This design was run with a modified .lib file in place of the original IHP SG13G2 PDK's. Gate delays, capacitances and power were changed (see the excerpt below), so these are not the results of the original IHP SG13G2. The PDK's .lef, .gds and wire RC files are unchanged.

$ cat src/rtl/serdes_pkg.sv
// serdes_pkg: shared FSM state type and counter-width helper for the SERDES parallel path.
package serdes_pkg;

    typedef enum logic {
        IDLE = 1'b0,
        SEND = 1'b1
    } ser_state_t;

    // Word-select counter width; a single-word message still needs one bit.
    function automatic int SER_CW(input int n);
        return (n > 1) ? $clog2(n) : 1;
    endfunction

endpackage

$ cat src/rtl/serializer_control.sv
// serializer_control: two-state FSM and word counter sequencing one message out word by word.
//   clk      : rising-edge clock
//   reset    : asynchronous active-low reset
//   recv_val : upstream message valid
//   send_rdy : downstream accepts current word
//   recv_rdy : block can accept a message (forced low while reset is held)
//   send_val : current word valid
//   load_en  : capture the incoming message this cycle
//   sel      : index of the word being presented
module serializer_control
    import serdes_pkg::*;
#(
    parameter int N_SAMPLES = 4,
    parameter int CW        = SER_CW(N_SAMPLES)
) (
    input  logic          clk,
    input  logic          reset,
    input  logic          recv_val,
    input  logic          send_rdy,
    output logic          recv_rdy,
    output logic          send_val,
    output logic          load_en,
    output logic [CW-1:0] sel
);

    ser_state_t    state, state_n;
    logic [CW-1:0] count, count_n;
    logic          xfer, last;

    always_ff @(posedge clk or negedge reset) begin
        if (!reset) begin
            state <= IDLE;
            count <= '0;
        end else begin
            state <= state_n;
            count <= count_n;
        end
    end

    always_comb begin
        recv_rdy = reset && (state == IDLE);
        send_val = (state == SEND);
        load_en  = recv_val && recv_rdy;
        xfer     = send_val && send_rdy;
        last     = (count == CW'(N_SAMPLES - 1));
        state_n  = load_en ? SEND : (xfer && last) ? IDLE : state;
        count_n  = load_en ? '0 : xfer ? (last ? '0 : count + CW'(1)) : count;
        sel      = count;
    end

endmodule

$ cat src/rtl/serializer.sv
// serializer: parallel-to-serial converter, one N_SAMPLES-word message out lowest word first.
//   clk      : rising-edge clock
//   reset    : asynchronous active-low reset
//   recv_msg : parallel message, word i at [i*BIT_WIDTH +: BIT_WIDTH]
//   recv_val : recv_msg valid
//   recv_rdy : block can accept a message
//   send_msg : current serial word (zero when not valid)
//   send_val : send_msg valid
//   send_rdy : downstream accepts send_msg
module serializer
    import serdes_pkg::*;
#(
    parameter int BIT_WIDTH = 8,
    parameter int N_SAMPLES = 4
) (
    input  logic                           clk,
    input  logic                           reset,
    input  logic [N_SAMPLES*BIT_WIDTH-1:0] recv_msg,
    input  logic                           recv_val,
    output logic                           recv_rdy,
    output logic [BIT_WIDTH-1:0]           send_msg,
    output logic                           send_val,
    input  logic                           send_rdy
);

    localparam int CW = SER_CW(N_SAMPLES);

    // Packed word view so the select indexes whole words directly.
    logic [N_SAMPLES-1:0][BIT_WIDTH-1:0] msg_reg;
    logic                                load_en;
    logic [CW-1:0]                       sel;

    serializer_control #(
        .N_SAMPLES(N_SAMPLES),
        .CW       (CW)
    ) u_ctrl (
        .clk     (clk),
        .reset   (reset),
        .recv_val(recv_val),
        .send_rdy(send_rdy),
        .recv_rdy(recv_rdy),
        .send_val(send_val),
        .load_en (load_en),
        .sel     (sel)
    );

    always_ff @(posedge clk or negedge reset) begin
        if (!reset)
            msg_reg <= '0;
        else if (load_en)
            msg_reg <= recv_msg;
    end

    always_comb send_msg = send_val ? msg_reg[sel] : '0;

endmodule

$ cat config.mk
export PLATFORM = ihp-sg13g2
export DESIGN_NAME = serializer
export DESIGN_NICKNAME = d
export VERILOG_FILES = /design/src/rtl/serdes_pkg.sv /design/src/rtl/serializer_control.sv /design/src/rtl/serializer.sv
export SDC_FILE = /design/constraint.sdc
export NUM_CORES = 1
export LEC_CHECK = 0
export ABC_AREA = 1
export BUFFER_PORTS_ARGS = -buffer_cell sg13g2_buf_1
export CAP_MARGIN = 20
export CORE_MARGIN = 17
export CORE_UTILIZATION = 34
export CTS_CLUSTER_SIZE = 5
export DETAILED_ROUTE_END_ITERATION = 16
export LIB_FILES = /design/modified/sg13g2_stdcell_typ_1p20V_25C.lib
export MAX_ROUTING_LAYER = Metal4
export SYNTH_ARGS = -nofsm -noshare
export SYNTH_HDL_FRONTEND = slang
export SYNTH_SLANG_ARGS = --single-unit
$ cat constraint.sdc
create_clock -name clk -period 2.65 [get_ports clk]
set_clock_uncertainty 0.1 [all_clocks]
set_input_delay 0.53 -clock clk [delete_from_list [all_inputs] [get_ports clk]]
set_output_delay 0.53 -clock clk [all_outputs]
set_load 0.02 [all_outputs]
$ cat ihp-sg13g2_excerpts/config.mk
# From ihp-sg13g2/config.mk (excerpt)
# A value set with ?= is a default, which the design's own settings replace.
export DONT_USE_CELLS += \
sg13g2_lgcp_1 \
sg13g2_sighold \
sg13g2_slgcp_1 \
sg13g2_dfrbp_2
export IO_PLACER_V ?= Metal2
export IO_PLACER_H ?= Metal3
export CORE_MARGIN ?= 17.5
export PLACE_DENSITY ?= 0.65
export MIN_ROUTING_LAYER    ?= Metal2
export MAX_ROUTING_LAYER    ?= Metal5
$ cat ihp-sg13g2_excerpts/tech.lef
# From ihp-sg13g2/lef/sg13g2_tech.lef (excerpt)
LAYER Metal2
  TYPE ROUTING ;
  DIRECTION VERTICAL ;
  PITCH 0.48 ;
  WIDTH 0.20 ;
END Metal2
LAYER Metal3
  TYPE ROUTING ;
  DIRECTION HORIZONTAL ;
  PITCH 0.42 ;
  WIDTH 0.20 ;
END Metal3
LAYER Metal4
  TYPE ROUTING ;
  DIRECTION VERTICAL ;
  PITCH 0.48 ;
  WIDTH 0.20 ;
END Metal4
LAYER Metal5
  TYPE ROUTING ;
  DIRECTION HORIZONTAL ;
  PITCH 0.42 ;
  WIDTH 0.20 ;
END Metal5
# From ihp-sg13g2/lef/sg13g2_stdcell.lef (excerpt)
SITE CoreSite
  CLASS CORE ;
  SIZE 0.48 BY 3.78 ;
END CoreSite
$ cat ihp-sg13g2_excerpts/setRC.tcl
# From ihp-sg13g2/setRC.tcl (excerpt)
# kohm/um and pF/um, for estimates until the routed wires are extracted.
set_layer_rc -layer Metal2 -resistance 2.53519E-03 -capacitance 1.69121E-04
set_layer_rc -layer Metal3 -resistance 1.54329E-03 -capacitance 1.82832E-04
set_layer_rc -layer Metal4 -resistance 6.31424E-04 -capacitance 1.66454E-04
set_layer_rc -layer Metal5 -resistance 6.84051E-04 -capacitance 8.57431E-05
set_wire_rc -signal -resistance 2.07259E-03 -capacitance 1.73072E-04
set_wire_rc -clock -resistance 2.48603E-03 -capacitance 1.44812E-04
$ cat ihp-sg13g2_excerpts/modified/cells.lib
/* Modified .lib (not the original IHP SG13G2 values) */
/* An excerpt, not the whole library; the values are the modified ones that the flow read. Cells:
   for some kinds of gate, the type with the most instances after synthesis. It also covers part of
   the worst setup path after layout. Delay tables are given for some arcs of that path, cut to the
   rows and columns near its slews and loads. Further tables are examples, with their first few
   index points only. Everything else is left out. */
/* /design/modified/sg13g2_stdcell_typ_1p20V_25C.lib (modified) */
library (sg13g2_stdcell_typ_1p20V_25C) {
  delay_model : table_lookup;
  capacitive_load_unit (1,pf);
  leakage_power_unit : "1pW";
  time_unit : "1ns";
  voltage_unit : "1V";
  nom_voltage : 1.2;
  power_lut_template (POWER_7x7ds1) {
    variable_1 : input_transition_time;
    variable_2 : total_output_net_capacitance;
  }
  lu_table_template (TIMING_DELAY_7x7ds1) {
    variable_1 : input_net_transition;
    variable_2 : total_output_net_capacitance;
  }
  power_lut_template (passive_POWER_7x1ds1) {
    variable_1 : input_transition_time;
  }
  cell (sg13g2_a21oi_1) {
    area : 9.072;
    cell_leakage_power : 225.52;
    pin (Y) {
      direction : "output";
      function : "!((A1*A2)+B1)";
      max_capacitance : 0.3;
      timing () {
        related_pin : "A2";
        timing_sense : negative_unate;
        timing_type : combinational;
        cell_rise (TIMING_DELAY_7x7ds1) {
          index_1 ("0.0186, 0.0966");
          index_2 ("0.001, 0.0234, 0.039");
          values ( \
            "0.0576928, 0.195774, 0.290638", \
            "0.0872807, 0.230619, 0.325631" \
          );
        }
      }
      internal_power () {
        related_pin : "B1";
        rise_power (POWER_7x7ds1) {
          index_1 ("0.0186, 0.0966");
          index_2 ("0.001, 0.0234");
          values ( \
            "0.00242526, 0.00290915", \
            "0.00236097, 0.00264001" \
          );
        }
      }
    }
    pin (A1) {
      direction : "input";
      capacitance : 0.00322489;
      rise_capacitance : 0.00319493;
      fall_capacitance : 0.00325485;
    }
    pin (A2) {
      direction : "input";
      capacitance : 0.00326295;
      rise_capacitance : 0.00331253;
      fall_capacitance : 0.00321338;
    }
    pin (B1) {
      direction : "input";
      capacitance : 0.00307977;
      rise_capacitance : 0.00315522;
      fall_capacitance : 0.00300434;
    }
  }
  cell (sg13g2_buf_1) {
    area : 7.2576;
    pin (X) {
      direction : "output";
      function : "A";
      max_capacitance : 0.3;
      timing () {
        related_pin : "A";
        timing_sense : positive_unate;
        timing_type : combinational;
        cell_rise (TIMING_DELAY_7x7ds1) {
          index_1 ("0.0186, 0.0966, 0.174");
          index_2 ("0.001, 0.0234, 0.039, 0.0648, 0.108");
          values ( \
            "0.054174, 0.125693, 0.173191, 0.251593, 0.382556", \
            "0.090442, 0.162659, 0.210234, 0.288512, 0.419676", \
            "0.113129, 0.186149, 0.233634, 0.312044, 0.443033" \
          );
        }
      }
    }
    pin (A) {
      direction : "input";
      capacitance : 0.0028066;
      rise_capacitance : 0.00284299;
      fall_capacitance : 0.00277022;
    }
  }
  cell (sg13g2_buf_2) {
    area : 9.072;
    cell_leakage_power : 357.644;
    pin (X) {
      direction : "output";
      function : "A";
      max_capacitance : 0.6;
    }
    pin (A) {
      direction : "input";
      capacitance : 0.00324788;
      rise_capacitance : 0.00330212;
      fall_capacitance : 0.00319364;
    }
  }
  cell (sg13g2_dfrbpq_1) {
    area : 48.9888;
    cell_leakage_power : 648.355;
    pin (Q) {
      direction : "output";
      function : "IQ";
      max_capacitance : 0.3;
      timing () {
        related_pin : "CLK";
        timing_sense : non_unate;
        timing_type : rising_edge;
        cell_fall (TIMING_DELAY_7x7ds1) {
          index_1 ("0.0186, 0.0966");
          index_2 ("0.001, 0.0234");
          values ( \
            "0.274627, 0.37223", \
            "0.341571, 0.439398" \
          );
        }
      }
    }
    pin (CLK) {
      direction : "input";
      capacitance : 0.00271429;
      rise_capacitance : 0.00290996;
      fall_capacitance : 0.002486;
      internal_power () {
        rise_power (passive_POWER_7x1ds1) {
          index_1 ("0.0186, 0.0966");
          values ( \
            "0.0138085, 0.0133256" \
          );
        }
      }
    }
    pin (D) {
      direction : "input";
      capacitance : 0.00139123;
      rise_capacitance : 0.00138134;
      fall_capacitance : 0.00140113;
    }
    pin (RESET_B) {
      direction : "input";
      capacitance : 0.00498493;
      rise_capacitance : 0.00499466;
      fall_capacitance : 0.00497681;
    }
    ff (IQ,IQN) {
      clear : "RESET_B'";
      clocked_on : "CLK";
      next_state : "D";
    }
  }
  cell (sg13g2_inv_1) {
    area : 5.4432;
    cell_leakage_power : 106.475;
    pin (Y) {
      direction : "output";
      function : "!(A)";
      max_capacitance : 0.3;
      timing () {
        related_pin : "A";
        timing_sense : negative_unate;
        timing_type : combinational;
        cell_rise (TIMING_DELAY_7x7ds1) {
          index_1 ("0.0186, 0.0966, 0.174");
          index_2 ("0.001, 0.0234");
          values ( \
            "0.0215929, 0.0891417", \
            "0.0418251, 0.133748", \
            "0.0519323, 0.169082" \
          );
        }
      }
    }
    pin (A) {
      direction : "input";
      capacitance : 0.00263805;
      rise_capacitance : 0.00268566;
      fall_capacitance : 0.00259045;
    }
  }
  cell (sg13g2_nand2_1) {
    area : 7.2576;
    cell_leakage_power : 177.928;
    pin (Y) {
      direction : "output";
      function : "!(A*B)";
      max_capacitance : 0.3;
      timing () {
        related_pin : "A";
        timing_sense : negative_unate;
        timing_type : combinational;
        cell_fall (TIMING_DELAY_7x7ds1) {
          index_1 ("0.0186, 0.0966, 0.174");
          index_2 ("0.001, 0.0234");
          values ( \
            "0.0536658, 0.220973", \
            "0.0942175, 0.294766", \
            "0.117075, 0.358132" \
          );
        }
      }
    }
    pin (A) {
      direction : "input";
      capacitance : 0.00268391;
      rise_capacitance : 0.00272271;
      fall_capacitance : 0.00264512;
    }
    pin (B) {
      direction : "input";
      capacitance : 0.00276965;
      rise_capacitance : 0.00287931;
      fall_capacitance : 0.00265999;
    }
  }
  cell (sg13g2_nor2_1) {
    area : 7.2576;
    cell_leakage_power : 199.016;
    pin (Y) {
      direction : "output";
      function : "!(A+B)";
      max_capacitance : 0.3;
      timing () {
        related_pin : "B";
        timing_sense : negative_unate;
        timing_type : combinational;
        cell_rise (TIMING_DELAY_7x7ds1) {
          index_1 ("0.0186, 0.0966");
          index_2 ("0.001, 0.0234");
          values ( \
            "0.0389881, 0.184672", \
            "0.0641501, 0.223507" \
          );
        }
      }
      internal_power () {
        related_pin : "B";
        rise_power (POWER_7x7ds1) {
          index_1 ("0.0186, 0.0966");
          index_2 ("0.001, 0.0234");
          values ( \
            "0.00397201, 0.00471493", \
            "0.00382367, 0.00426453" \
          );
        }
      }
    }
    pin (A) {
      direction : "input";
      capacitance : 0.00346638;
      rise_capacitance : 0.00343389;
      fall_capacitance : 0.00349887;
    }
    pin (B) {
      direction : "input";
      capacitance : 0.00332773;
      rise_capacitance : 0.00341176;
      fall_capacitance : 0.00324369;
    }
  }
}
(results with the modified .lib)
### Use of the excerpt's cells after synthesis

Instances and area
* nor2_1: count 58, area of all instances 420.9 µm²
* a21oi_1: count 44, area of all instances 399.2 µm²
* inv_1: count 40, area of all instances 217.7 µm²
* dfrbpq_1: count 35, area of all instances 1714.6 µm²
* nand2_1: count 8, area of all instances 58.1 µm²
* buf_2: count 4, area of all instances 36.3 µm²
* buf_1: count 3, area of all instances 21.8 µm²
* other types (6): count 16, area of all instances 190.2 µm²
* all cells: count 208, area of all instances 3058.8 µm²

### Cell delays on the worst setup path of the routed design

Loads are pin plus wire capacitance. Wire resistance can move a delay away from a plain table lookup.

* path type: reg2out
* clock arrival at the launching flip-flop: 0.2685 ns

Arcs
* dfrbpq_1: timing arc CLK to Q, edges rise to fall, input wire delay 0.0000 ns, slew at the input 0.0478 ns, load 0.0199 pF, arc delay 0.3820 ns, output arrival 0.6505 ns
* inv_1: timing arc A to Y, edges fall to rise, input wire delay 0.0001 ns, slew at the input 0.1222 ns, load 0.0159 pF, arc delay 0.1118 ns, output arrival 0.7624 ns
* buf_1: timing arc A to X, edges rise to rise, input wire delay 0.0001 ns, slew at the input 0.0948 ns, load 0.0439 pF, arc delay 0.2237 ns, output arrival 0.9862 ns
* nor2_1: timing arc B to Y, edges rise to fall, input wire delay 0.0005 ns, slew at the input 0.2000 ns, load 0.0038 pF, arc delay 0.0771 ns, output arrival 1.0638 ns
* nor2_1: timing arc B to Y, edges fall to rise, input wire delay 0.0000 ns, slew at the input 0.0545 ns, load 0.0061 pF, arc delay 0.0849 ns, output arrival 1.1488 ns
* nand2_1: timing arc A to Y, edges rise to fall, input wire delay 0.0000 ns, slew at the input 0.0787 ns, load 0.0045 pF, arc delay 0.1154 ns, output arrival 1.2642 ns
* a21oi_1: timing arc A2 to Y, edges fall to rise, input wire delay 0.0000 ns, slew at the input 0.0949 ns, load 0.0106 pF, arc delay 0.1482 ns, output arrival 1.4124 ns
* buf_1: timing arc A to X, edges rise to rise, input wire delay 0.0002 ns, slew at the input 0.1332 ns, load 0.0227 pF, arc delay 0.1712 ns, output arrival 1.5838 ns

* arrival time: 1.5840 ns
* data required time: 2.0200 ns
* setup slack: 0.4360 ns

(results with the modified .lib)
==> flow_summary.ini <==
[power]
switching_share_pct = 25.0
p_int_mw = 1.74
p_clk_share_pct = 13.3
p_leak_nw = 510
p_per_area_nw_per_um2 = 642
peakVddDrop_mv = 3.78
net-switching-power_mw = 0.580
seq_power_share_pct = 59.4
finalPower_mw = 2.32
combPwrFrac_pct = 27.3

[timing]
final-hold-violation-count = 0
fin_crit_sh_pct = 83.5
maxSlewHeadroom_pct = 89.2
drv_fanout = 0
timing.setup.tns_ns = 0
finalMaxSlewViolations = 0
clock.fmax_mhz = 452
setup_slack_ns = 0.436
rsz0062_at_grt = no
worst_pin_slew_ns = 0.271
fin_crit_ns = 2.21
setup_viol = 0

[grt]
grt-ovfl-total = 0
grt_pass1_wl_mm = 9.66
grt_use_metal3_pct = 8.40
grt_pass1_vias = 1614
metal4_usage_pct = 0
grt_usage_pct = 7.62
grt.busiest_layer = Metal2
grt_max_degree = 9
grt_use_metal2_pct = 14.2
antenna_found_initial = 0

[clocking]
cts_tree = built
root_buffer = buf_4
htreeDepth = 3
numCtsBuffers = 9
clkTransAtPathRegs_ns = 0.05
cts_sinks = 35
cts_setup_buffers = 0
hold_buffers = 0
cts_buffer_depth = 2
clock_latency_ns = 0.27
cts_resized = 0

[min_path]
hp-class = in2reg

[cells_and_area]
antenna-diode-count = 0
final_util_pct = 42.1
drive_gt1_share_pct = 4.66
fin_nets = 312
largest_reg_flops = 32
area.growth.synth_to_final_pct = 18.0

[route]
via_count = 1421
firstDrtPassIters = 4
drt_iter0_markers = 46
metal3WireLength_mm = 2.58
finalWirelength_mm = 5.99
drt-metal2-wl_mm = 3.37
vias_per_cell = 5.09
drc_errors = 0
ant_nets = 0
wire_per_inst_um = 21.5
metal4_length_um = 37

[logic_synthesis]
syn_inst = 208
netlist_top_cells_area = dfrbpq_1 56%, nor2_1 14%, a21oi_1 13%
ys_seq_area_share_pct = 56.1
synth_area_per_cell_um2 = 14.7
synth_top_cell_by_area = dfrbpq_1
ys_types = 13
ys_warn_count = 1
synth_fp_nets = 244
yosysTopAreaCellShare_pct = 56.1
syn-cell-area_um2 = 3060
ys_ff_latch = 35

[worst_setup_path]
rr_endpoint = msg_reg[7]
worstReg2RegStart = u_ctrl.send_val
crit_required_ns = 2.02
worstPathArrival_ns = 1.58
ff2ff_path_depth = 5
critPathLaunchType = flip-flop
critPathKind = reg2out
path_max_fanout = 8
ff2ff_setup_slack_ns = 1.07
end_kind = output pin
cp-endpoint = send_msg[5]
startpoint = u_ctrl.sel[0]

[floorplanning]
die_h_um = 129
io_pins = 46
die_area_um2 = 16600
start_util_pct = 35.7
nWellTaps = 0
fp.coreArea_um2 = 8580
die_w_um = 129
rows = 24

[status]
outcome = finished, final reports clean

[placement]
hpwl_mm = 4.65
preCtsSetupSlack_ns = 0.698
portBuffers = 45
routabilityCongestion = 0.603

[flow_run]
cap_violations = 0
-- worst min-delay path by stage --
stage | slack (ns) | cells past startpoint | startpoint | to
after floorplan | 0.36 | 2 | msg_reg[26] | msg_reg[26]
after global placement | 0.38 | 2 | msg_reg[22] | msg_reg[22]
after detailed placement | 0.38 | 2 | msg_reg[23] | msg_reg[23]
after CTS | 0.34 | 3 | recv_msg[10] | msg_reg[10]
after global routing | 0.33 | 3 | recv_msg[13] | msg_reg[13]
final | 0.35 | 3 | recv_msg[10] | msg_reg[10]
-- power groups by stage --
stage | Clock [mW] | Combinational (mW) | Sequential, mW
finish | 0.308 | 0.634 | 1.38
global route | 0.341 | 0.713 | 1.40
CTS | 0.315 | 0.643 | 1.38
detailed placement | 0 | 0.635 | 1.39
global placement | 0 | 0.622 | 1.39
floorplan | 0 | 0.462 | 1.36
-- placed cells by master (no fill, tap or decap) --
| cell | netlist | routed |
|---|---|---|
| buf_1 | 3 | 70 |
| nor2_1 | 58 | 58 |
| a21oi_1 | 44 | 44 |
| inv_1 | 40 | 40 |
| dfrbpq_1 | 35 | 35 |
| buf_4 | 1 | 9 |
| a22oi_1 | 8 | 8 |
| nand2_1 | 8 | 8 |
| nor2b_1 | 3 | 3 |
| nor2_2 | 2 | 2 |
| nor3_2 | 1 | 1 |
| buf_2 | 4 | 1 |
-- cells in the mapped netlist (all sizes together) --
cell and n:
nor3 1, nor2b 3, buf 9, a21oi 44, nand2 8, inv 40, nor2 60, a22oi 8
dfrbpq 35
-- cell families after synthesis --
group | after synthesis | share of synthesized area [%]
compound gates | 52 | 15.9
buf+inv | 49 | 10.3
flops | 35 | 56.1
simple gates | 72 | 17.8
-- per-stage QoR --
step,hold slack [ns],instance area (um2),std cells
2_1_floorplan,0.358,3060,208
3_3_place_gp,0.376,3440,265
3_5_place_dp,0.378,3440,265
4_1_cts,0.339,3610,279
5_1_grt,0.334,3610,279
6_report,0.348,3610,279
-- critical path, cell delays in order, from the launching register on --
cell,delay (ns)
dfrbpq_1,0.38
inv_1,0.11
buf_1,0.22
nor2_1,0.08
nor2_1,0.08
nand2_1,0.12
a21oi_1,0.15
buf_1,0.17
-- routing by layer --
layer / vias up / share of wire (%)
Metal1: 816 / -
Metal2: 599 / 56
Metal5: - / 0
Metal4: 0 / 0.62
Metal3: 6 / 43
-- area by class of cell --
type                            count  area, um2
Sequential cell                    35       1710
Clock buffer                       14        167
Timing Repair Buffer               66        481
Inverter                           40        218
Fill cell                         542       4970
Multi-Input combinational cell    124       1030
Note: power is estimated with default switching activity, not from simulation.
